## src/rtl/bus_timer_if.sv

```systemverilog
// Processor bus connecting one initiator to one responder.
// Carries a single-outstanding valid/ready handshake plus a level interrupt.
interface Bus;
    logic        valid;
    logic [31:0] address;
    logic [31:0] wdata;
    logic [3:0]  wstrobe;
    logic [31:0] rdata;
    logic        ready;
    logic        irq;

    modport m (output valid, address, wdata, wstrobe, input rdata, ready, irq);
    modport s (input valid, address, wdata, wstrobe, output rdata, ready, irq);
endinterface

```

## src/rtl/bus_timer.sv

```systemverilog
// Memory-mapped interval timer on the Bus responder port: CONTROL/LIMIT/COUNT/STATUS
// registers, programmable wait states, prescaled counter and a registered interrupt.
module bus_timer #(
    parameter int unsigned WAIT_STATES = 0,
    parameter int unsigned PRESCALER   = 1
) (
    input logic clk,
    input logic reset,
    Bus.s       bus
);

    typedef enum logic [1:0] {ST_IDLE, ST_WAIT, ST_ACK} state_e;

    localparam int unsigned      PSC_W     = (PRESCALER > 1) ? $clog2(PRESCALER) : 1;
    localparam logic [PSC_W-1:0] PSC_MAX   = PSC_W'(PRESCALER - 1);
    localparam logic [3:0]       WAIT_LOAD = (WAIT_STATES == 0) ? 4'd0 : 4'(WAIT_STATES - 1);

    localparam logic [1:0] A_CONTROL = 2'd0;
    localparam logic [1:0] A_LIMIT   = 2'd1;
    localparam logic [1:0] A_COUNT   = 2'd2;
    localparam logic [1:0] A_STATUS  = 2'd3;

    state_e             state_q, state_d;
    logic [3:0]         wait_q, wait_d;
    logic [1:0]         addr_q, addr_d;
    logic [31:0]        wdata_q, wdata_d;
    logic [3:0]         wstrb_q, wstrb_d;
    logic [31:0]        rdata_q, rdata_d;
    logic [2:0]         ctrl_q, ctrl_d;      // {auto_reload, irq_enable, enable}
    logic [31:0]        limit_q, limit_d;
    logic [31:0]        count_q, count_d;
    logic               event_q, event_d;
    logic               irq_q, irq_d;
    logic [PSC_W-1:0]   psc_q, psc_d;

    logic [1:0]  rd_sel;
    logic [31:0] rd_val;
    logic        commit, wr_ctrl, wr_limit, wr_count, clr_event;
    logic        tick, hit;
    logic        unused_addr_bits;

    assign unused_addr_bits = ^{bus.address[31:4], bus.address[1:0]};

    function automatic logic [31:0] merge_bytes(input logic [31:0] old_v,
                                                input logic [31:0] new_v,
                                                input logic [3:0]  strb);
        logic [31:0] res;
        res = old_v;
        for (int i = 0; i < 4; i++) begin
            if (strb[i]) res[8*i +: 8] = new_v[8*i +: 8];
        end
        return res;
    endfunction

    always_comb begin : fsm_comb
        // NOTE: every combinational output gets its default first so no path can infer a latch.
        state_d = state_q;
        wait_d  = wait_q;
        addr_d  = addr_q;
        wdata_d = wdata_q;
        wstrb_d = wstrb_q;
        case (state_q)
            ST_IDLE: begin
                if (bus.valid) begin
                    addr_d  = bus.address[3:2];
                    wdata_d = bus.wdata;
                    wstrb_d = bus.wstrobe;
                    if (WAIT_STATES == 0) begin
                        state_d = ST_ACK;
                    end else begin
                        wait_d  = WAIT_LOAD;
                        state_d = ST_WAIT;
                    end
                end
            end
            ST_WAIT: begin
                if (wait_q == 4'd0) state_d = ST_ACK;
                else                wait_d  = wait_q - 4'd1;
            end
            ST_ACK:  state_d = ST_IDLE;
            default: state_d = ST_IDLE;
        endcase

        // The zero-wait path enters ACK straight from IDLE, before the address is captured.
        rd_sel = (state_q == ST_IDLE) ? bus.address[3:2] : addr_q;
        case (rd_sel)
            A_CONTROL: rd_val = {29'd0, ctrl_q};
            A_LIMIT:   rd_val = limit_q;
            A_COUNT:   rd_val = count_q;
            default:   rd_val = {31'd0, event_q};
        endcase
        rdata_d = (state_d == ST_ACK && state_q != ST_ACK) ? rd_val : rdata_q;
    end

    always_comb begin : timer_comb
        commit    = (state_q == ST_ACK);
        wr_ctrl   = commit && addr_q == A_CONTROL && wstrb_q[0];
        wr_limit  = commit && addr_q == A_LIMIT   && (|wstrb_q);
        wr_count  = commit && addr_q == A_COUNT   && (|wstrb_q);
        clr_event = commit && addr_q == A_STATUS  && wstrb_q[0] && wdata_q[0];

        tick  = ctrl_q[0] && (psc_q == PSC_MAX);
        hit   = tick && (count_q == limit_q);
        psc_d = (!ctrl_q[0] || tick) ? '0 : psc_q + 1'b1;

        ctrl_d  = ctrl_q;
        count_d = count_q;
        if (tick) begin
            if (!hit)           count_d   = count_q + 32'd1;
            else if (ctrl_q[2]) count_d   = 32'd0;
            else                ctrl_d[0] = 1'b0;
        end
        // Bus writes are applied last so they override the tick's update.
        if (wr_ctrl)  ctrl_d  = wdata_q[2:0];
        if (wr_count) count_d = merge_bytes(count_q, wdata_q, wstrb_q);
        limit_d = wr_limit ? merge_bytes(limit_q, wdata_q, wstrb_q) : limit_q;

        event_d = hit | (event_q & ~clr_event);
        irq_d   = event_q & ctrl_q[1];
    end

    always_ff @(posedge clk) begin
        if (reset) begin
            state_q <= ST_IDLE;
            wait_q  <= '0;
            addr_q  <= '0;
            wdata_q <= '0;
            wstrb_q <= '0;
            rdata_q <= '0;
            ctrl_q  <= '0;
            limit_q <= '0;
            count_q <= '0;
            event_q <= 1'b0;
            irq_q   <= 1'b0;
            psc_q   <= '0;
        end else begin
            state_q <= state_d;
            wait_q  <= wait_d;
            addr_q  <= addr_d;
            wdata_q <= wdata_d;
            wstrb_q <= wstrb_d;
            rdata_q <= rdata_d;
            ctrl_q  <= ctrl_d;
            limit_q <= limit_d;
            count_q <= count_d;
            event_q <= event_d;
            irq_q   <= irq_d;
            psc_q   <= psc_d;
        end
    end

    assign bus.rdata = rdata_q;
    assign bus.ready = (state_q == ST_ACK);
    assign bus.irq   = irq_q;

endmodule

```

## src/flat_wrapper.sv

```systemverilog
// flat-port wrapper written by rule: the top's interface ports become plain ports
module bus_timer_flat 
#(
    parameter int unsigned WAIT_STATES = 0,
    parameter int unsigned PRESCALER   = 1
)
  (clk, reset, bus_valid, bus_address, bus_wdata, bus_wstrobe, bus_rdata, bus_ready, bus_irq);
  Bus bus_i ();
  input logic clk;
  input logic reset;
  input wire logic [$bits(bus_i.valid)-1:0] bus_valid;
  input wire logic [$bits(bus_i.address)-1:0] bus_address;
  input wire logic [$bits(bus_i.wdata)-1:0] bus_wdata;
  input wire logic [$bits(bus_i.wstrobe)-1:0] bus_wstrobe;
  output wire logic [$bits(bus_i.rdata)-1:0] bus_rdata;
  output wire logic [$bits(bus_i.ready)-1:0] bus_ready;
  output wire logic [$bits(bus_i.irq)-1:0] bus_irq;
  assign bus_i.valid = bus_valid;
  assign bus_i.address = bus_address;
  assign bus_i.wdata = bus_wdata;
  assign bus_i.wstrobe = bus_wstrobe;
  assign bus_rdata = bus_i.rdata;
  assign bus_ready = bus_i.ready;
  assign bus_irq = bus_i.irq;
  bus_timer #(.WAIT_STATES(WAIT_STATES), .PRESCALER(PRESCALER)) u_core (.clk(clk), .reset(reset), .bus(bus_i));
endmodule
```

## config.mk

```make
export PLATFORM = asap7
export DESIGN_NAME = bus_timer_flat
export DESIGN_NICKNAME = d
export VERILOG_FILES = /design/src/rtl/bus_timer_if.sv /design/src/rtl/bus_timer.sv /design/src/flat_wrapper.sv
export SDC_FILE = /design/constraint.sdc
export NUM_CORES = 1
export LEC_CHECK = 0
export BUFFER_PORTS_ARGS = -buffer_cell BUFx2_ASAP7_75t_R
export CAP_MARGIN = 30
export CORE_MARGIN = 1.5
export CORE_UTILIZATION = 55
export CORNER = TC
export DETAILED_ROUTE_END_ITERATION = 10
export PLACE_DENSITY_LB_ADDON = 0.12
export SETUP_SLACK_MARGIN = 15.0
export SLEW_MARGIN = 10
export SYNTH_ARGS = -nofsm -noshare
export SYNTH_HDL_FRONTEND = slang
export SYNTH_SLANG_ARGS = --single-unit
```

## constraint.sdc

```tcl
# times in ps, capacitances in fF
create_clock -name clk -period 540 [get_ports clk]
set_clock_uncertainty 10 [all_clocks]
set_input_delay 27 -clock clk [delete_from_list [all_inputs] [get_ports clk]]
set_output_delay 27 -clock clk [all_outputs]
set_load 0.5 [all_outputs]
```

== Word-level counts from Yosys, hierarchy flattened ==
Index checks and enable logic that the tools add are counted.
Storage, ports and cells
  output and inout port bits: 34
  flip-flop bits (word level): 146
  word-level logic and storage cells: 95
Cells by class
  bitwise gates (word level): 6
  mux-type cells: 17
  equal/unequal tests: 16
  reduce and logical (&&, ||, !) cells: 34
  add/subtract/negate cells: 3
Operators by type and width (count)
  $mux 32: 4
  $pmux 32 s3: 1
  $add 32x1->32 const B: 1
  $eq 32x32->1: 1
  $mux 8: 4
  $reduce_and 3->1: 5
  $logic_and 1x1->1: 12
  $reduce_and 2->1: 6
  $eq 2x2->1 const B: 5
  $ne 2x1->1 const B: 4
  $eq 2x1->1 const B: 3
  $logic_not 2->1: 3
  $mux 2: 3
  $reduce_bool 2->1: 3
  $logic_not 4->1: 1
  $mux 1: 4
  $ne 2x2->1 const B: 2
  $pmux 2 s2: 1
  $reduce_or 4->1: 1
  $sub 4x1->4 const B: 1
  $ne 3x1->1 const B: 1
  $not 1->1: 3
  $and 1x1->1: 2
  $reduce_or 2->1: 1
  other kinds (4): 4

== Logic depth before layout (Yosys ltp) ==
  word-level depth: 7
  depth in mapped cells: 10
  mapped depth without buffers: 7

== Worst setup path after synthesis ==
Ideal clock, no wire load.
  kind: register -> register
  from: register u_core.count_q[1]
  to: register u_core.count_q[25]
  slack: 153.4 ps
  data arrival time: 355.6 ps
  buffers on the path: 2
  period minus slack after synthesis: 386.6 ps
  setup time: 21.0 ps
  data required time: 509.0 ps
  stages on the path, launching flop included: 10
  cells stage by stage: DFFHQNx1 > OR5x1 > OR4x1 > BUFx6f > OR3x1 > BUFx6f > OR4x1 > XOR2x2 > NAND2x1 > AOI221x1
On the way
  longest elaborated chain between the ends: 5
Ends and longest elaborated chain
  start: declaration: RTL line bus_timer.sv:31  | logic [31:0] count_q, count_d;
  start signal: assignment: RTL line bus_timer.sv:145  | count_q <= count_d;
  branches (longest 5 deep; another with $add 32x1->32)
Several ways; the timed one is not identified. The select of a mux whose other input is x is not followed.
A chain may end at the register's enable or synchronous reset.

== Final worst setup path ==
  from: register u_core.count_q[23]
  to: register u_core.count_q[19]
On the way
  longest elaborated chain between the ends: 5
Ends and longest elaborated chain
  $eq 32x32->1 (*): RTL line bus_timer.sv:103  | hit = tick && (count_q == limit_q);
  $logic_and 1x1->1 (*): RTL line bus_timer.sv:103
  $mux 32: RTL line bus_timer.sv:109  | if (!hit) count_d = count_q + 32'd1;
  $mux 32: RTL line bus_timer.sv:108  | if (tick) begin
  $mux 32: RTL line bus_timer.sv:115  | if (wr_count) count_d = merge_bytes(count_q, wdata_q, wstrb_q);
Every way passes the cells marked *; elsewhere a longest branch is shown, timed or not. The select of a mux whose other input is x is not followed.

==> qor.log <==
qor: die.dieArea 300.3 um^2
qor: place.preCtsSetupSlack 94.57 ps
qor: layout.post_route_cells_drive_above_1_share 46.39%
qor: pwr.static_leakage 123.3 nW
qor: detailed_routing.drtIter0Drc 214
qor: setup_path.cp-end-kind register
qor: worst_hold_path.worstHoldPathCells 4
qor: detailed_routing.wl_per_cell 2.265 um
qor: clock_network.ctsHtreeMaxLevel 4
qor: timing.setup_violating_endpoint_count_in_the_final_report 0
qor: detailed_routing.drt_wl_total 2492 um
qor: place.dpl.cell_count 974
qor: grt.track_usage 9.899%
qor: detailed_routing.detailroute.via_count 8503
qor: detailed_routing.dr_wl_m4 197 um
qor: logic_synthesis.synth-xor-area-share 4.828%
qor: clock_network.tritoncts_clock_tree built
qor: clock_network.tritoncts.num_buffers 17
qor: timing.final_period_minus_worst_setup_slack 452.8 ps
qor: pwr.cellPowerDensity 5958 nW/um^2
qor: place.place.gp.congestion 0.5828
qor: layout.num_antenna_cells 0
qor: grt.grt_pass1_wl 3883 um
qor: die.horizontal_die_dimension 17.33 um
qor: logic_synthesis.yosysWarningCount 1
qor: logic_synthesis.synth.top_cell.area_share 37.69%
qor: setup_path.crit_path_dat 506 ps
qor: logic_synthesis.netlist-cell-type-count 39
qor: flow_run.max_cap_viol_count 0
qor: place.detailed_place_hpwl 1704 um
qor: place.io_buffers 74
qor: detailed_routing.dr.pass1.iters 4
qor: setup_path.critPathTopFamily simple AND/OR/NAND/NOR gates
qor: detailed_routing.detail_route.wirelength.m2 978 um
qor: pwr.total_power 769.7 uW
qor: logic_synthesis.synth-simple-area-share 19.04%
qor: logic_synthesis.yosys.area_share.adder 0%
qor: setup_path.worst-setup-path-type register to register
qor: timing.worst_hold_slack 3.332 ps
qor: die.std_cell_rows 52
qor: worst_hold_path.holdCritPathClass input pin to register
qor: clock_network.cts-resized-gates 0
qor: timing.slew_headroom 30.79%
qor: setup_path.cpMaxStageDelayCell DFFHQNx1
qor: detailed_routing.number_of_vias_per_cell_after_detailed_routing 7.730
qor: setup_path.critical_path_buf_inv_count 1
qor: setup_path.worst-endpoint-required 593 ps
qor: logic_synthesis.post_synth.cell_area_avg 0.1315 um^2
qor: setup_path.worst_r2r_startpoint u_core.count_q[23]
qor: timing.timing.final.hold_violations 0
qor: logic_synthesis.synth_top_flop_cell DFFHQNx1
qor: layout.multi_input_area 59.81 um^2
qor: logic_synthesis.synthTopCellsByArea DFFHQNx1 (38%), OA211x2 (14%), NAND2x1 (6.8%), OAI22x1 (4.9%), BUFx2 (4.1%)
qor: clock_network.numClockSinks 146
qor: die.floorplan.core_area 200.9 um^2
qor: timing.worstMarginPinSlew 221.5 ps
qor: setup_path.crit-reg2reg-capture u_core.count_q[19]
qor: layout.mostFrequentLayoutCell BUFx2
qor: setup_path.timing.critical_path.mode_cell OR4x1
qor: grt.first_global_vias 7781
qor: timing.grt_setup_unrepaired no
qor: logic_synthesis.yosysSeqAreaShare 37.69%
qor: setup_path.worst-r2r-setup-slack 87 ps
qor: status.status complete, no violations
qor: timing.period_share 83.84%
qor: worst_hold_path.holdPathEnd u_core.wdata_q[22]
qor: logic_synthesis.post-synth-top-area-cell DFFHQNx1
qor: layout.synthToLayoutAreaGrowth 14.37%
qor: timing.worst_slack 87.24 ps
qor: clock_network.cts_root_buf BUFx4
qor: grt.grt_max_degree 50
qor: logic_synthesis.netlist_instances 859
qor: detailed_routing.route.detailed.drc 0
qor: layout.finish.net_count 1055
qor: clock_network.clkLatencyLatePin 84 ps
qor: worst_hold_path.hold_path_startpoint bus_wdata[22]
qor: setup_path.timing.critical_path.cells XOR2x2 > AO221x1 > OR4x1 > OR4x1 > OR4x1 > BUFx3 > OA211x2 > AOI221x1
qor: setup_path.slowest_delay 76 ps
qor: logic_synthesis.synth_area 113.0 um^2
qor: timing.fmax 2209 MHz
qor: timing.setup_tns 0 ps
qor: setup_path.worst_path_fanout_max 15
qor: clock_network.clkSlewWorstSetupHoldPaths 15 ps
qor: logic_synthesis.register_bit_count_reported_by_yosys 146
qor: timing.count_of_pins_over_their_slew_limit 0
qor: die.die_h 17.33 um
qor: setup_path.reg2reg_depth 8
qor: layout.fill_cell_instance_count_of_the_final_layout 1023
qor: clock_network.cts_max_path_buffers 2
qor: die.ioPinCount 105
qor: grt.overflow 0
qor: logic_synthesis.synth-async-reset-ratio 0%
qor: logic_synthesis.synth_fp_nets 930
qor: setup_path.start_kind register
qor: layout.layoutNonFillerInstCount 1100
qor: layout.regArea 42.57 um^2
qor: pwr.irDropWorstVdd 2.930 mV
qor: layout.most-common-layout-cells BUFx2 (170), DFFHQNx1 (146), OA211x2 (135), INVx1 (105), NAND2x1 (88)
qor: die.effective_utilization_at_floorplan 56.22%
qor: logic_synthesis.area_fraction_in_compound_gates_after_synthesis 29.08%
qor: detailed_routing.wl_m3 1252 um
qor: detailed_routing.topRoutingLayerUsed M5
qor: detailed_routing.final_antenna_net_count 0
qor: logic_synthesis.dominant_combinational_cell_family_by_area_after_synthesis compound AO/OA/AOI/OAI gates
==> power breakdown <==
part	total, mW	internal [mW]	switching (mW)
clock network	0.326	0.199	0.127
registers	0.349	0.337	0.0114
logic	0.0948	0.0483	0.0464
total	0.770	0.585	0.185
==> worst reg2reg max path, stage delays in order, from the launching register on <==
cell and delay, ps:
DFFHQNx1 76, XOR2x2 46, AO221x1 33, OR4x1 40, OR4x1 74, OR4x1 54
BUFx3 35, OA211x2 49, AOI221x1 16
==> sequential cells by signal, summed over array words and instances, names as in the netlist <==
| name | cells |
|---|---|
| u_core.psc_q | 1 |
| u_core.event_q | 1 |
| u_core.bus.irq | 1 |
| u_core.wstrb_q | 4 |
| u_core.limit_q | 32 |
| u_core.ctrl_q | 3 |
| u_core.state_q | 2 |
| u_core.count_q | 32 |
| u_core.addr_q | 2 |
| u_core.bus.rdata | 32 |
| u_core.wait_q | 4 |
| u_core.wdata_q | 32 |
==> kinds of logic (layout without fill, tap and decap cells) <==
logic type,count (synthesis),count (layout)
AOI/OAI and AO/OA,261,261
and+or+nand+nor,237,237
xor gates and xnor gates,34,34
buffers and inverters,180,317
other,1,1
DFF,146,146
==> worst max path at each step <==
stage                                  start                  to  slack (ps)  cells after the start
after floorplan            u_core.count_q[1]  u_core.count_q[25]         153                      9
after global placement    u_core.count_q[23]  u_core.count_q[16]          98                      8
after detailed placement  u_core.count_q[23]  u_core.count_q[23]          95                      8
after CTS                 u_core.count_q[23]  u_core.count_q[19]          92                      8
after global routing      u_core.count_q[23]  u_core.count_q[21]          79                      8
final                     u_core.count_q[23]  u_core.count_q[19]          87                      8
==> layer usage <==
metal  up-vias  track usage (%)
M2        4670            23.13
M3         497            20.13
M4          64            2.339
M7           -                0
M5           0            2.480
M6           0                0
M1        3272                -
==> synthesized netlist by cell type (2+ instances only) <==
cell type / instances
BUFx6f: 6
OR5x1: 4
OA222x2: 5
XOR2x2: 14
AOI211x1: 5
OAI21x1: 10
OA211x2: 135
AND2x2: 13
BUFx3: 4
DFFHQNx1: 146
BUFx2: 64
AOI221x1: 9
NAND3x1: 2
INVx1: 106
AO221x1: 4
AND5x1: 2
OR3x1: 24
XNOR2x2: 20
OA21x2: 8
AO22x1: 6
NOR2x1: 22
OR2x2: 48
OR4x1: 18
NAND2x1: 88
AND4x1: 5
AOI21x1: 2
AND3x1: 9
AO21x1: 21
OAI22x1: 38
AO32x1: 12
==> repair_timing <==
item,4_1_cts,5_1_grt
endpoints found under the setup margin,0,0
hold buffers,87,7
setup buffers,0,0
endpoints found under the hold margin,52,7
==> stage by stage <==
stage	utilization, %	cell area [um^2]
final	64.30	129.2
after global routing	64.30	129.2
after floorplan	-	113.0
after detailed placement	58.06	116.6
after global placement	58.06	116.6
after CTS	63.97	128.5
==> final cells by class <==
class | count | area share (%)
tie cells | 1 | 0.03386
well taps | 104 | 2.348
repair buffers | 180 | 10.47
inverters | 106 | 3.600
clock inverters | 5 | 0.3047
multi-input cells | 532 | 46.30
clock buffers | 26 | 3.984
flip-flops and latches | 146 | 32.96
(Power assumes the default switching activity.)
